### src/rtl/sync_ctrl_pkg.sv
// Shared encodings for the source-side sync channel controller.
// FSM states and timer sizing helper.
package sync_ctrl_pkg;

  typedef enum logic [1:0] {
    IDLE     = 2'd0,
    SETUP    = 2'd1,
    WAIT_ACK = 2'd2,
    WAIT_REL = 2'd3
  } state_e;

  // Timer must hold TIMEOUT; keep at least one bit when timeout is off.
  function automatic int tmr_width(input int timeout);
    return (timeout < 1) ? 1 : $clog2(timeout + 1);
  endfunction

endpackage

### src/rtl/rr_arbiter.sv
// Round-robin pick: first set request at or above ptr, wrapping.
// Purely combinational; grant is one-hot, idx is its position.
module rr_arbiter #(
  parameter int NUM_REQ = 4,
  parameter int PW      = 2
) (
  input  logic [NUM_REQ-1:0] req,
  input  logic [PW-1:0]      ptr,
  output logic [NUM_REQ-1:0] grant,
  output logic [PW-1:0]      idx
);

  // Scan from ptr upward and keep the first hit.
  always_comb begin
    int  j;
    logic found;
    grant = '0;
    idx   = '0;
    found = 1'b0;
    j     = 0;
    for (int o = 0; o < NUM_REQ; o++) begin
      j = int'(ptr) + o;
      if (j >= NUM_REQ) j = j - NUM_REQ;
      if (!found && req[j]) begin
        found    = 1'b1;
        grant[j] = 1'b1;
        idx      = PW'(j);
      end
    end
  end

endmodule

### src/rtl/sync_tx_arbiter.sv
// Shares one 4-phase req/ack sync channel among NUM_REQ sources.
// Round-robin capture onto tx_bus, ack synchronized internally.
module sync_tx_arbiter
  import sync_ctrl_pkg::*;
#(
  parameter int NUM_REQ    = 4,
  parameter int BUS_WIDTH  = 8,
  parameter int NUM_STAGES = 2,
  parameter int TIMEOUT    = 255
) (
  input  logic                         CLK,
  input  logic                         RST,
  input  logic [NUM_REQ-1:0]           req,
  input  logic [NUM_REQ*BUS_WIDTH-1:0] req_data,
  input  logic                         clr_err,
  output logic [NUM_REQ-1:0]           req_grant,
  output logic [BUS_WIDTH-1:0]         tx_bus,
  output logic                         tx_req,
  input  logic                         tx_ack_async,
  output logic                         busy,
  output logic                         done,
  output logic                         timeout_err
);

  localparam int PW = (NUM_REQ > 1) ? $clog2(NUM_REQ) : 1;
  localparam int TW = tmr_width(TIMEOUT);

  state_e                 state_q, state_d;
  logic [NUM_STAGES-1:0]  sync_q;
  logic [PW-1:0]          ptr_q, ptr_d;
  logic [TW-1:0]          timer_q, timer_d;
  logic [BUS_WIDTH-1:0]   bus_q, bus_d;
  logic [NUM_REQ-1:0]     grant_q, grant_d;
  logic                   txreq_q, txreq_d;
  logic                   done_q, done_d;
  logic                   err_q, err_d;

  logic                   ack_s;
  logic [NUM_REQ-1:0]     arb_gnt;
  logic [PW-1:0]          arb_idx;
  logic [TW-1:0]          tmr_inc;
  logic                   tmo;

  rr_arbiter #(
    .NUM_REQ (NUM_REQ),
    .PW      (PW)
  ) u_arb (
    .req   (req),
    .ptr   (ptr_q),
    .grant (arb_gnt),
    .idx   (arb_idx)
  );

  assign ack_s = sync_q[NUM_STAGES-1];

  // Ack synchronizer chain; only its last flop is observed.
  always_ff @(posedge CLK or posedge RST) begin
    if (RST) sync_q <= '0;
    else     sync_q <= {sync_q[NUM_STAGES-2:0], tx_ack_async};
  end

  // Saturating phase timer and its expiry test.
  assign tmr_inc = (timer_q == '1) ? timer_q : timer_q + TW'(1);
  assign tmo = (TIMEOUT != 0) && (int'(timer_q) + 1 >= TIMEOUT);

  // Next-state and registered-output logic for the handshake FSM.
  always_comb begin
    state_d = state_q;
    ptr_d   = ptr_q;
    timer_d = timer_q;
    bus_d   = bus_q;
    grant_d = '0;
    txreq_d = txreq_q;
    done_d  = 1'b0;
    err_d   = clr_err ? 1'b0 : err_q;
    unique case (state_q)
      IDLE: begin
        if (|req) begin
          bus_d   = req_data[arb_idx*BUS_WIDTH +: BUS_WIDTH];
          grant_d = arb_gnt;
          ptr_d   = (arb_idx == PW'(NUM_REQ-1)) ? '0 : arb_idx + PW'(1);
          state_d = SETUP;
        end
      end
      SETUP: begin
        txreq_d = 1'b1;
        timer_d = '0;
        state_d = WAIT_ACK;
      end
      WAIT_ACK: begin
        timer_d = tmr_inc;
        if (ack_s) begin
          txreq_d = 1'b0;
          timer_d = '0;
          state_d = WAIT_REL;
        end else if (tmo) begin
          txreq_d = 1'b0;
          err_d   = 1'b1;
          timer_d = '0;
          state_d = WAIT_REL;
        end
      end
      WAIT_REL: begin
        timer_d = tmr_inc;
        if (!ack_s) begin
          done_d  = 1'b1;
          timer_d = '0;
          state_d = IDLE;
        end else if (tmo) begin
          err_d   = 1'b1;
          timer_d = '0;
          state_d = IDLE;
        end
      end
    endcase
  end

  // State and output registers.
  always_ff @(posedge CLK or posedge RST) begin
    if (RST) begin
      state_q <= IDLE;
      ptr_q   <= '0;
      timer_q <= '0;
      bus_q   <= '0;
      grant_q <= '0;
      txreq_q <= 1'b0;
      done_q  <= 1'b0;
      err_q   <= 1'b0;
    end else begin
      state_q <= state_d;
      ptr_q   <= ptr_d;
      timer_q <= timer_d;
      bus_q   <= bus_d;
      grant_q <= grant_d;
      txreq_q <= txreq_d;
      done_q  <= done_d;
      err_q   <= err_d;
    end
  end

  assign req_grant   = grant_q;
  assign tx_bus      = bus_q;
  assign tx_req      = txreq_q;
  assign busy        = (state_q != IDLE);
  assign done        = done_q;
  assign timeout_err = err_q;

endmodule

### config.mk
export PLATFORM = asap7
export DESIGN_NAME = sync_tx_arbiter
export DESIGN_NICKNAME = d
export VERILOG_FILES = /design/src/rtl/sync_ctrl_pkg.sv /design/src/rtl/rr_arbiter.sv /design/src/rtl/sync_tx_arbiter.sv
export SDC_FILE = /design/constraint.sdc
export NUM_CORES = 1
export LEC_CHECK = 0
export ABC_CLOCK_PERIOD_IN_PS = 260
export BUFFER_PORTS_ARGS = -buffer_cell BUFx2_ASAP7_75t_R
export CAP_MARGIN = 20
export CORE_ASPECT_RATIO = 0.9
export CORE_MARGIN = 1
export CORE_UTILIZATION = 40
export CORNER = TC
export CTS_BUF_LIST = BUFx8_ASAP7_75t_R BUFx16f_ASAP7_75t_R
export CTS_CLUSTER_DIAMETER = 15
export CTS_CLUSTER_SIZE = 10
export DETAILED_ROUTE_END_ITERATION = 6
export GPL_TIMING_DRIVEN = 0
export PLACE_DENSITY = 0.71
export RECOVER_POWER = 25
export SLEW_MARGIN = 30
export SYNTH_ARGS = -nofsm -noshare
export SYNTH_HDL_FRONTEND = slang
export SYNTH_SLANG_ARGS = --single-unit
### constraint.sdc
# times in ps, capacitances in fF
create_clock -name CLK -period 260 [get_ports CLK]
set_input_delay 52 -clock CLK [delete_from_list [all_inputs] [get_ports CLK]]
set_output_delay 52 -clock CLK [all_outputs]
set_load 2 [all_outputs]
Yosys cells after proc, flatten, opt, wreduce, memory -nomap -nowiden
Index checks and enable logic that the tools add are counted.
Storage, ports and cells
  output and inout port bits: 16
  logic and storage cells: 121
  input bits: 40
  register bits after elaboration: 29
Operators by class
  magnitude comparators: 13
  bitwise gates (word level): 3
  mux-type cells: 59
  add/subtract/negate cells: 10
  equality and inequality tests: 8
  shifts and indexed selects: 1
  reductions and logical operators: 18
Operators with widths (count)
  32-bit by 1-bit greater-or-equal comparator with 1-bit output, second input constant: 4
  32-bit by 4-bit less-than comparator with 1-bit output, second input constant: 4
  32-bit 2-to-1 mux: 4
  32-bit by 4-bit greater-or-equal comparator with 1-bit output, second input constant: 3
  32-bit by 4-bit subtractor with 32-bit output, second input constant: 3
  8-bit 2-to-1 mux: 4
  32-bit by 6-bit variable part select with 8-bit output: 1
  4-bit 2-to-1 mux: 6
  8-bit case mux with 3 select lines: 1
  1-bit 2-to-1 mux: 23
  2-bit 2-to-1 mux: 10
  4-bit bitwise OR: 3
  8-bit by 1-bit adder with 9-bit output, second input constant: 1
  9-bit by 8-bit greater-or-equal comparator with 1-bit output, second input constant: 1
  8-bit by 1-bit adder with 8-bit output, second input constant: 1
  1-bit binary-select mux with 2-bit select: 4
  1-bit demux with 2-bit select: 4
  8-bit equality test, second input constant: 1
  2-bit case mux with 4 select lines: 1
  1-bit logical AND: 7
  2-bit by 2-bit adder with 3-bit output, second input constant: 2
  2-bit equality test, second input constant: 3
  3-bit inequality test, second input constant: 2
  1-bit case mux with 2 select lines: 2
  13 further kinds: 17

Longest topological paths before layout
Gate-level depths: netlist of the first run.
  word-level depth: 17
  mapped depth: 9

Modules after synthesis
From an unflattened synthesis of the first run, not the netlist that was laid out.
Second synthesis, totals
  cell total of the unflattened synthesis: 215
  area total of the unflattened synthesis: 27.483 um2
By module, submodules not included
  sync_tx_arbiter: cells an instance 187, sequential area each 10.993 um2, instances 1, area each 24.319 um2
  rr_arbiter: cells an instance 28, sequential area each 0.000 um2, instances 1, area each 3.164 um2

Worst setup path before layout of the first run
OpenSTA, ideal clock, no wires.
  path kind: register to register
  start point: reg ptr_q[1]
  end point: reg bus_q[5], in the netlist tx_bus[5]
  library setup time: 19.6 ps
  required time: 240.4 ps
  path slack: -15.5 ps
  period minus slack after synthesis: 275.5 ps
  arrival: 255.9 ps
  cell stages (with the launch flop): 9
  cell sequence: DFFASRHQNx1 > INVx3 > OR3x1 > OA21x2 > BUFx6f > NAND2x2 > BUFx6f > AO221x1 > OA211x2
Between the ends
  word-level cells in the longest chain between the ends: 16
Ends and longest elaborated chain
  from (decl): RTL line sync_tx_arbiter.sv:30  | logic [PW-1:0] ptr_q, ptr_d;
  from (signal assigned): RTL line sync_tx_arbiter.sv:131  | ptr_q <= ptr_d;
  parallel branches: the longest is 14 deep, another holds 32-bit by 4-bit subtractor with 32-bit output
  2-bit 2-to-1 mux *: RTL line rr_arbiter.sv:24  | if (!found && req[j]) begin
  32-bit by 6-bit variable part select with 8-bit output *: RTL line sync_tx_arbiter.sv:79  | bus_d = req_data[arb_idx*BUS_WIDTH +: BUS_WIDTH];
  to (signal assigned): RTL line sync_tx_arbiter.sv:133  | bus_q <= bus_d;
  to (decl): RTL line sync_tx_arbiter.sv:32  | logic [BUS_WIDTH-1:0] bus_q, bus_d;
Every way passes the cells marked *. The select of a mux whose other input is x is not followed.
A chain may end at the register's enable or synchronous reset.

Worst setup path after layout of the first run
Same ends and word-level chain as after synthesis.

==> qor.yml, run 1 <==
global_routing:
  use_m2_pct: 14.3
  gr-usage-all-layers_pct: 7.15
  grt_pass1_wl_um: 933
  grt-ovfl-total: 0
  m3_usage_pct: 14.4
  grt-busiest-layer: "M3"
  grt_pass1_vias: 2084
  grt_max_degree: 30
  m4_usage_pct: 3.73
setup_path:
  start_kind: "register"
  crit_chain: "BUFx6f, INVx5, OR3x1, OA21x2, NAND2x2, BUFx6f, AO221x1, OA211x2"
  critical-path-slowest-cell: "DFFASRHQNx1"
  worstPathRequired_ps: 290
  slowest_delay_ps: 58
  cpMostUsedCell: "BUFx6f"
  crit_type: "reg2reg"
  critPathTopFamily: "compound AO/OA/AOI/OAI gates"
  crit_buf_inv: 3
  worstPathArrival_ps: 293
  cp_max_fo: 7
  end_kind: "register"
cts:
  clock_path_buffers: 2
  clk_latency_ps: 47
  holdBufCountCts: 0
  cts-root-buf: "BUFx8"
  cts_tree: "built"
  cts_buffers: 5
  clk_pin_slew_ps: 14
  htreeDepth: 2
  clock-sinks: 29
placement:
  gp_congestion: 0.534
  portBuffers: 53
  dp_hpwl_um: 407
  place_area_sq_um: 33.0
power_and_ir_drop:
  p_per_area_nw_per_um2: 20200
  internal-power_uw: 467
  power_uw: 736
  swShare_pct: 36.6
  p_comb_share_pct: 57.8
  p_switching_uw: 269
  seqPwrFrac_pct: 25.7
  ir_drop_v: 0.00424
  power_leakage_nw: 27.3
  clkPwrFrac_pct: 16.5
timing:
  max_slew_margin_pct: 21.4
  setup_tns_ps: -5.53
  timing.final.crit_period_ps: 263
  fin_crit_sh_pct: 101
  fin_hold_ws_ps: 6.39
  fmax_mhz: 3810
  setup_viol: 5
  tightest_slew_ps: 252
  hold_viol: 0
  rsz0062_at_grt: "true"
  setup_slack_ps: -2.72
  fin_skew_ps: 2.39
  slew_viol_final: 0
yosys:
  syn_area_per_cell_sq_um: 0.135
  synth_cells: 194
  yosysWarningCount: 1
  synth_cell_types: 32
  synth_area_sq_um: 26.2
  synth-seq-cells: 29
  yosysSeqAreaShare_pct: 41.9
route:
  drt-m2-wl_um: 214
  drc_errors: 0
  m3_length_um: 272
  drt_iter0_markers: 47
  wire_per_inst_um: 1.59
  wl_um: 573
  dr_wl_m4_um: 62
  viasPerCell: 5.96
  vias: 2151
  first_pass_iters: 4
  drtAntennaViolNets: 0
finish:
  postLayoutCellArea_sq_um: 36.5
  diodes: 0
  drive_gt1_share_pct: 48.5
  syn_to_final_growth_pct: 39.1
  nets: 344
  final_core_utilization_pct: 56.9
floorplan:
  ioPinCount: 56
  dieHeight_um: 9.68
  fp.dieArea_sq_um: 102
  start_util_pct: 40.9
  dieWidth_um: 10.5
  rows: 28
  coreArea_sq_um: 64.1
status:
  status: "finished, violations left"
  violations: "negative setup slack"
flow_run:
  drv_cap: 0
hold_path:
  hold_path.class: "in2reg"
[metrics by stage]
| stage | cells | setup WS (ps) |
|---|---|---|
| 2_1_floorplan | 222 | -15.5 |
| 3_3_place_gp | 331 | -40.4 |
| 3_5_place_dp | 331 | -37.7 |
| 4_1_cts | 355 | -8.21 |
| 5_1_grt | 361 | -8.76 |
| 6_report | 361 | -2.72 |
[synth_stat cells, drive strengths merged]
cell type,number,share of area [%]
AO221,8,4.4
OAI22,2,1.1
AO32,1,0.44
NOR2,4,1.3
AOI21,1,0.44
OR2,3,1.0
OA21,10,3.9
AO22,1,0.50
OA211,11,4.9
DFFASRHQN,29,42
AO21,28,9.3
INV,30,5.2
BUF,9,3.4
AOI22,1,0.56
OA22,2,1.1
AND2,23,8.1
AND3,4,1.3
NAND3,1,0.61
TIEHI,1,0.17
AND4,1,0.39
XNOR2,1,0.61
OR3,2,0.67
OR4,9,3.6
NAND2,5,1.9
OAI21,7,3.1
[logic make-up (layout without fill, tap and decap cells)]
logic type      Yosys count  count (layout)  synth area share, %
flops                    29              29                 41.9
compound gates           72              72                 29.8
xor+xnor                  1               1                0.611
buf+inv                  39             121                 8.61
simple gates             52              53                 18.9
other cells               1              29                0.167
[cells in the final DEF, fill, tap and decap left out]
master,Yosys,routed
BUFx2,4,56
DFFASRHQNx1,29,29
TIEHIx1,1,29
AO21x1,28,28
INVx1,28,27
BUFx3,2,22
AND2x2,21,18
OA211x2,11,11
OA21x2,10,10
OR4x1,8,8
AO221x1,8,8
OAI21x1,7,7
AND2x4,2,5
BUFx8,0,5
BUFx6f,3,4
NAND2x1,4,4
AND3x1,4,4
NOR2x1,4,4
INVx2,1,3
OR2x2,3,3
OR3x1,2,2
NAND2x2,1,2
OA22x2,2,2
OAI22x1,2,2
INVx5,0,1
NAND3x2,0,1
INVx3,1,1
OR4x2,1,1
XNOR2x2,1,1
AO32x1,1,1
AOI22x1,1,1
AO22x1,1,1
AOI21x1,1,1
AND4x1,1,1
INVx4,0,1
BUFx4f,0,1
[final timing paths]
check	from	to	slack, ps	cells after the start
worst max register to register	ptr_q[1]	tx_bus[5]	-3	8
worst min-delay path	tx_ack_async	sync_q[0]	6	1
worst min register to register	sync_q[0]	sync_q[1]	48	1
max in group asynchronous	RST	timer_q[0]	152	2
min in group asynchronous	RST	timer_q[6]	70	2
worst max-delay path	ptr_q[1]	tx_bus[5]	-3	8
[cell type report]
type / count / area, sq um
clock buffers: 5 / 0.875
multi-input cells: 126 / 13.4
well taps: 56 / 1.63
repair buffers: 75 / 5.88
tie cells: 29 / 1.27
plain buffers: 8 / 0.831
flip-flops and latches: 29 / 11.0
inverters: 30 / 1.41
clock inverters: 3 / 0.204
fillers: 388 / 27.6
[sequential cells by signal, indices dropped and copies added, names as in the netlist]
register and flops:
done 1, ptr_q 2, req_grant 4, sync_q 2, tx_req 1, timeout_err 1, timer_q 8, state_q 2
tx_bus 8
[timing repair]
item | CTS | global route
gates cloned | 2 | 0
endpoints found under the setup margin | 17 | 12
setup buffers | 15 | 6
resized for setup | 12 | 2
pin swaps | 24 | 9
[power by group through the flow]
stage | combinational, mW | sequential [mW] | clock, mW
2_1_floorplan | 0.282 | 0.198 | 0
3_3_place_gp | 0.344 | 0.202 | 0
3_5_place_dp | 0.346 | 0.202 | 0
4_1_cts | 0.409 | 0.189 | 0.123
5_1_grt | 0.445 | 0.191 | 0.127
6_report | 0.425 | 0.189 | 0.121
[per-layer routing]
| metal | share of wire [%] | up-vias |
|---|---|---|
| M4 | 11 | 28 |
| M2 | 37 | 1142 |
| M3 | 47 | 115 |
| M1 | - | 866 |
| M7 | 0 | - |
| M6 | 0 | 0 |
| M5 | 4.0 | 0 |
(Power assumes the default switching activity.)
==> inputs of run 2 (changes only) <==
==> constraint.sdc (replaced) <==
# times in ps, capacitances in fF
create_clock -name CLK -period 260 [get_ports CLK]
set_input_delay 39 -clock CLK [delete_from_list [all_inputs] [get_ports CLK]]
set_output_delay 39 -clock CLK [all_outputs]
set_load 2 [all_outputs]
==> run 2 against run 1 <==
  * The flow still finishes with violations (negative setup slack)
  * Combinational power shrank 2%
  * Clock power about the same
  * Die area unchanged
==> qor.yml, run 2 (synthesized netlist as in run 1, its figures left out) <==
placement:
  pre_cts_slack_ps: -37.7
  gp_congestion: 0.534
  dp_hpwl_um: 407
  place_area_sq_um: 33.0
  portBuffers: 53
route:
  first_pass_iters: 4
  drt-m2-wl_um: 213
  drtAntennaViolNets: 0
  drc_errors: 0
  wl_um: 569
  vias: 2111
  m3_length_um: 270
  dr_wl_m4_um: 62
  viasPerCell: 5.85
  drt_iter0_markers: 50
  wire_per_inst_um: 1.58
flow_run:
  drv_cap: 0
setup_path:
  slowest_delay_ps: 58
  r2r-start: "ptr_q[1]"
  end_kind: "register"
  crit_type: "reg2reg"
  cpMostUsedCell: "BUFx6f"
  worstPathRequired_ps: 290
  critical-path-slowest-cell: "DFFASRHQNx1"
  start_kind: "register"
  worstPathArrival_ps: 293
  crit_chain: "BUFx6f, INVx5, OR3x1, OA21x2, NAND2x2, BUFx6f, AO221x1, OA211x2"
  cp-startpoint: "ptr_q[1]"
  cp_max_fo: 7
timing:
  tightest_slew_ps: 252
  setup_slack_ps: -2.33
  hold_viol: 0
  fin_crit_sh_pct: 101
  fmax_mhz: 3810
  max_slew_margin_pct: 21.4
  timing.final.crit_period_ps: 262
  setup_viol: 4
  rsz0062_at_grt: "true"
  fin_skew_ps: 2.40
  slew_viol_final: 0
global_routing:
  grt_max_degree: 30
  grt_pass1_wl_um: 933
  grt_pass1_vias: 2085
  gr-usage-all-layers_pct: 7.14
  grt-ovfl-total: 0
status:
  violations: "negative setup slack"
  status: "finished, violations left"
finish:
  syn_to_final_growth_pct: 38.8
  diodes: 0
  postLayoutCellArea_sq_um: 36.4
  layout_commonest_cell: "BUFx2"
  layout_common_cells: "BUFx2, DFFASRHQNx1, TIEHIx1"
  nets: 344
  drive_gt1_share_pct: 48.5
cts:
  clk_pin_slew_ps: 14
  htreeDepth: 2
  clock_path_buffers: 2
  cts-root-buf: "BUFx8"
  clk_latency_ps: 47
  clock-sinks: 29
  cts_tree: "built"
  cts_buffers: 5
hold_path:
  min-delay-start: "tx_ack_async"
  hold_path.class: "in2reg"
power_and_ir_drop:
  power_leakage_nw: 27.1
  p_per_area_nw_per_um2: 20000
  ir_drop_v: 0.00423
floorplan:
  fp.dieArea_sq_um: 102
  coreArea_sq_um: 64.1
  ioPinCount: 56
  dieWidth_um: 10.5
  rows: 28
  start_util_pct: 40.9
  dieHeight_um: 9.68
-- run 2: changes by cell type in the layout (fill, tap and decap cells not counted) --
| cell | previous run | this run |
|---|---|---|
| BUFx2 | 56 | 58 |
| BUFx3 | 22 | 20 |
| BUFx4f | 1 | 2 |
| BUFx6f | 4 | 3 |
-- run 2: final timing paths --
check	end	slack, ps	depth (start not counted)
setup / recovery	tx_bus[5]	-2	8
hold / removal	sync_q[0]	10	2
setup reg to reg	tx_bus[5]	-2	8
hold reg to reg	sync_q[1]	48	1
max in group asynchronous	timer_q[0]	165	2
min in group asynchronous	timer_q[6]	57	2
-- run 2: cell type report --
type / count / area (sq um)
Buffer: 8 / 0.802
Clock buffer: 5 / 0.875
Clock inverter: 3 / 0.204
Fill cell: 384 / 27.7
Inverter: 30 / 1.41
Multi-Input combinational cell: 126 / 13.4
Sequential cell: 29 / 11.0
Tap cell: 56 / 1.63
Tie cell: 29 / 1.27
Timing Repair Buffer: 75 / 5.85
-- run 2: report_power, final --
| part | internal (mW) | switching, mW | total [mW] |
|---|---|---|---|
| combinational | 0.223 | 0.195 | 0.418 |
| sequential | 0.170 | 0.0199 | 0.190 |
| clock | 0.0690 | 0.0523 | 0.121 |
| total | 0.462 | 0.267 | 0.729 |
-- run 2: repair_timing --
item                                    in CTS  in global routing
gates resized for setup                     10                  3
pin swaps                                   23                  9
endpoints found under the hold margin        2                  0
setup buffers                               14                  5
endpoints found under the setup margin      17                 12
cloned                                       2                  0
hold buffers                                 2                  0
-- run 2: layer usage --
| metal | global-route usage [%] | vias up | part of all wire (%) |
|---|---|---|---|
| M7 | 0 | - | 0 |
| M6 | 0 | 0 | 0 |
| M5 | 2.45 | 0 | 4.0 |
| M4 | 3.73 | 28 | 11 |
| M3 | 14.4 | 104 | 47 |
| M2 | 14.2 | 1113 | 37 |
| M1 | - | 866 | - |
-- run 2: stage by stage --
step | utilization [%] | total power, mW | std cells | TNS (ps) | hold slack, ps
after CTS | 55.8 | 0.717 | 356 | -39.3 | 9.53
final | 56.8 | 0.729 | 361 | -3.78 | 10.3
after global placement | 51.4 | 0.546 | 331 | -298 | 44.5
after detailed placement | 51.5 | 0.548 | 331 | -290 | 44.5
after global routing | 56.8 | 0.757 | 361 | -50.3 | 8.93
after floorplan | - | 0.480 | 222 | -64.8 | 28.6
-- run 2: worst max-delay path: cells and delay by family, from the launching register on --
family / cells / cell delay [ps]
AO/OA/AOI/OAI: 3 / 79
buffers and inverters: 3 / 56
flip-flops: 1 / 58
AND/OR/NAND/NOR: 2 / 50
==> inputs of run 3 (changes only) <==
--- a/config.mk
+++ b/config.mk
@@ -5,7 +5,7 @@
 export SDC_FILE = /design/constraint.sdc
 export NUM_CORES = 1
 export LEC_CHECK = 0
-export ABC_CLOCK_PERIOD_IN_PS = 260
+export ABC_CLOCK_PERIOD_IN_PS = 305
 export BUFFER_PORTS_ARGS = -buffer_cell BUFx2_ASAP7_75t_R
 export CAP_MARGIN = 20
 export CORE_ASPECT_RATIO = 0.9
@@ -17,7 +17,7 @@
 export CTS_CLUSTER_SIZE = 10
 export DETAILED_ROUTE_END_ITERATION = 6
 export GPL_TIMING_DRIVEN = 0
-export PLACE_DENSITY = 0.71
+export PLACE_DENSITY = 0.69
 export RECOVER_POWER = 25
 export SLEW_MARGIN = 30
 export SYNTH_ARGS = -nofsm -noshare
==> constraint.sdc (replaced) <==
# times in ps, capacitances in fF
create_clock -name CLK -period 305 [get_ports CLK]
set_input_delay 45.75 -clock CLK [delete_from_list [all_inputs] [get_ports CLK]]
set_output_delay 45.75 -clock CLK [all_outputs]
set_load 2 [all_outputs]
==> run 3 against run 2 <==
  * Global-route usage decreased by 0.52 points
  * Sequential share of layout area grew 1.7 points
  * Register-to-register slack improved by 18 ps
  * Critical path depth stayed put
  * Clock-buffer cell count grew 1
  * Largest power group unchanged
  * Critical path type unchanged
  * Highest routed layer unchanged
  * Critical endpoint unchanged
  * Sequential power decreased by 14%
  * The flow now finishes without violations
  * Non-clock buffer count fell by 18
  * Total power down 20%
==> qor.yml, run 3 (synthesized netlist as in run 1, its figures left out) <==
setup_path:
  crit_type: "reg2reg"
  worstPathArrival_ps: 318
  worstPathRequired_ps: 334
  cp_max_fo: 10
  start_kind: "register"
  end_kind: "register"
route:
  viasPerCell: 5.96
  wire_per_inst_um: 1.51
  wl_um: 517
  first_pass_iters: 3
  vias: 2038
  drt_iter0_markers: 66
  drc_errors: 0
  drtAntennaViolNets: 0
timing:
  fin_crit_sh_pct: 94.8
  setup_viol: 0
  fmax_mhz: 3460
  tightest_slew_ps: 244
  slew_viol_final: 0
  fin_skew_ps: 1.98
  rsz0062_at_grt: "false"
  max_slew_margin_pct: 23.7
  timing.final.crit_period_ps: 289
  fin_hold_ws_ps: 7.55
  setup_tns_ps: 0
  hold_viol: 0
floorplan:
  rows: 28
  start_util_pct: 40.9
  fp.dieArea_sq_um: 102
  dieWidth_um: 10.5
  coreArea_sq_um: 64.1
  ioPinCount: 56
  dieHeight_um: 9.68
cts:
  clock-sinks: 29
  htreeDepth: 2
  clk_pin_slew_ps: 14
  cts_resized: 0
  cts_tree: "built"
  cts_buffers: 5
  clk_latency_ps: 46
  cts-root-buf: "BUFx8"
  clock_path_buffers: 2
finish:
  nFillCells: 359
  final_core_utilization_pct: 53.7
  layout_commonest_cell: "BUFx2"
  diodes: 0
  layout_common_cells: "BUFx2, INVx1, DFFASRHQNx1, TIEHIx1, AO21x1"
  nets: 325
  syn_to_final_growth_pct: 31.2
  postLayoutCellArea_sq_um: 34.4
  drive_gt1_share_pct: 44.1
  fin_cells: 342
placement:
  dp.cells: 331
  dp_hpwl_um: 408
  gp_congestion: 0.536
  portBuffers: 53
  place_area_sq_um: 33.0
power_and_ir_drop:
  seqPwrFrac_pct: 28.3
  clkPwrFrac_pct: 18.9
  swShare_pct: 36.0
  ir_drop_v: 0.00406
  power_leakage_nw: 24.0
  p_comb_share_pct: 52.8
  internal-power_uw: 371
  p_per_area_nw_per_um2: 16800
  p_switching_uw: 209
hold_path:
  hold_path.class: "in2reg"
flow_run:
  drv_cap: 0
global_routing:
  use_m2_pct: 14.5
  m4_usage_pct: 4.00
  grt-busiest-layer: "M2"
  grt_pass1_wl_um: 868
  grt-ovfl-total: 0
  grt_max_degree: 30
  grt_pass1_vias: 1930
  m3_usage_pct: 11.7
  gr-usage-all-layers_pct: 6.62
status:
  status: "completed"
## run 3: cell types whose count changed in the layout (fill, tap and decap cells not counted), moves of 2 or more
cell	change
AND2x2	+3
BUFx4f	-2
INVx1	+2
BUFx3	-17
AND2x4	-3
INVx2	-2
## run 3: area by class of cell
type	instances	area [sq um]	area share (%)
Inverter	30	1.36	3.94
Clock inverter	2	0.117	0.339
Clock buffer	6	1.05	3.05
Timing Repair Buffer	56	4.17	12.1
Buffer	9	0.904	2.62
Multi-Input combinational cell	125	12.9	37.6
Sequential cell	29	11.0	31.9
Tie cell	29	1.27	3.68
Tap cell	56	1.63	4.74
## run 3: metrics by stage
step | setup slack [ps] | total power [mW]
after floorplan | 29.5 | 0.409
after global placement | 3.28 | 0.464
after detailed placement | 6.25 | 0.466
after CTS | 1.79 | 0.579
after global routing | 6.83 | 0.604
final | 16.0 | 0.580
## run 3: layer usage
metal	up-vias	wire (um)
M7	-	0
M6	0	0
M5	0	22
M4	22	64
M3	120	227
M2	1068	203
M1	828	-
## run 3: repair_timing
| item | 4_1_cts | 5_1_grt |
|---|---|---|
| hold buffers | 0 | 1 |
| endpoints found under the setup margin | 1 | 2 |
| pin swaps | 0 | 0 |
| setup buffers | 1 | 1 |
| endpoints found under the hold margin | 0 | 1 |
## run 3: power groups by stage
stage | registers, mW | clock network, mW | logic (mW)
final | 0.164 | 0.109 | 0.306
after global routing | 0.167 | 0.115 | 0.322
after CTS | 0.168 | 0.112 | 0.299
after detailed placement | 0.172 | 0 | 0.294
after global placement | 0.172 | 0 | 0.292
after floorplan | 0.169 | 0 | 0.240
## run 3: path summary, 6_finish.rpt
path | cells after the start | endpoint | slack (ps) | startpoint
max in group asynchronous | 2 | done | 205 | RST
min in group asynchronous | 2 | timeout_err | 59 | RST
worst max-delay path | 8 | tx_bus[5] | 16 | ptr_q[1]
worst min register to register | 1 | sync_q[1] | 47 | sync_q[0]
worst min-delay path | 2 | timeout_err | 8 | clr_err
worst max register to register | 8 | tx_bus[5] | 16 | ptr_q[1]
## run 3: worst max-delay path: stages (launching register included)
cell         delay, ps
DFFASRHQNx1         60
BUFx6f              25
INVx3               14
AND2x4              22
OAI21x1             28
NAND2x2             36
BUFx6f              28
AO221x1             28
OA211x2             26
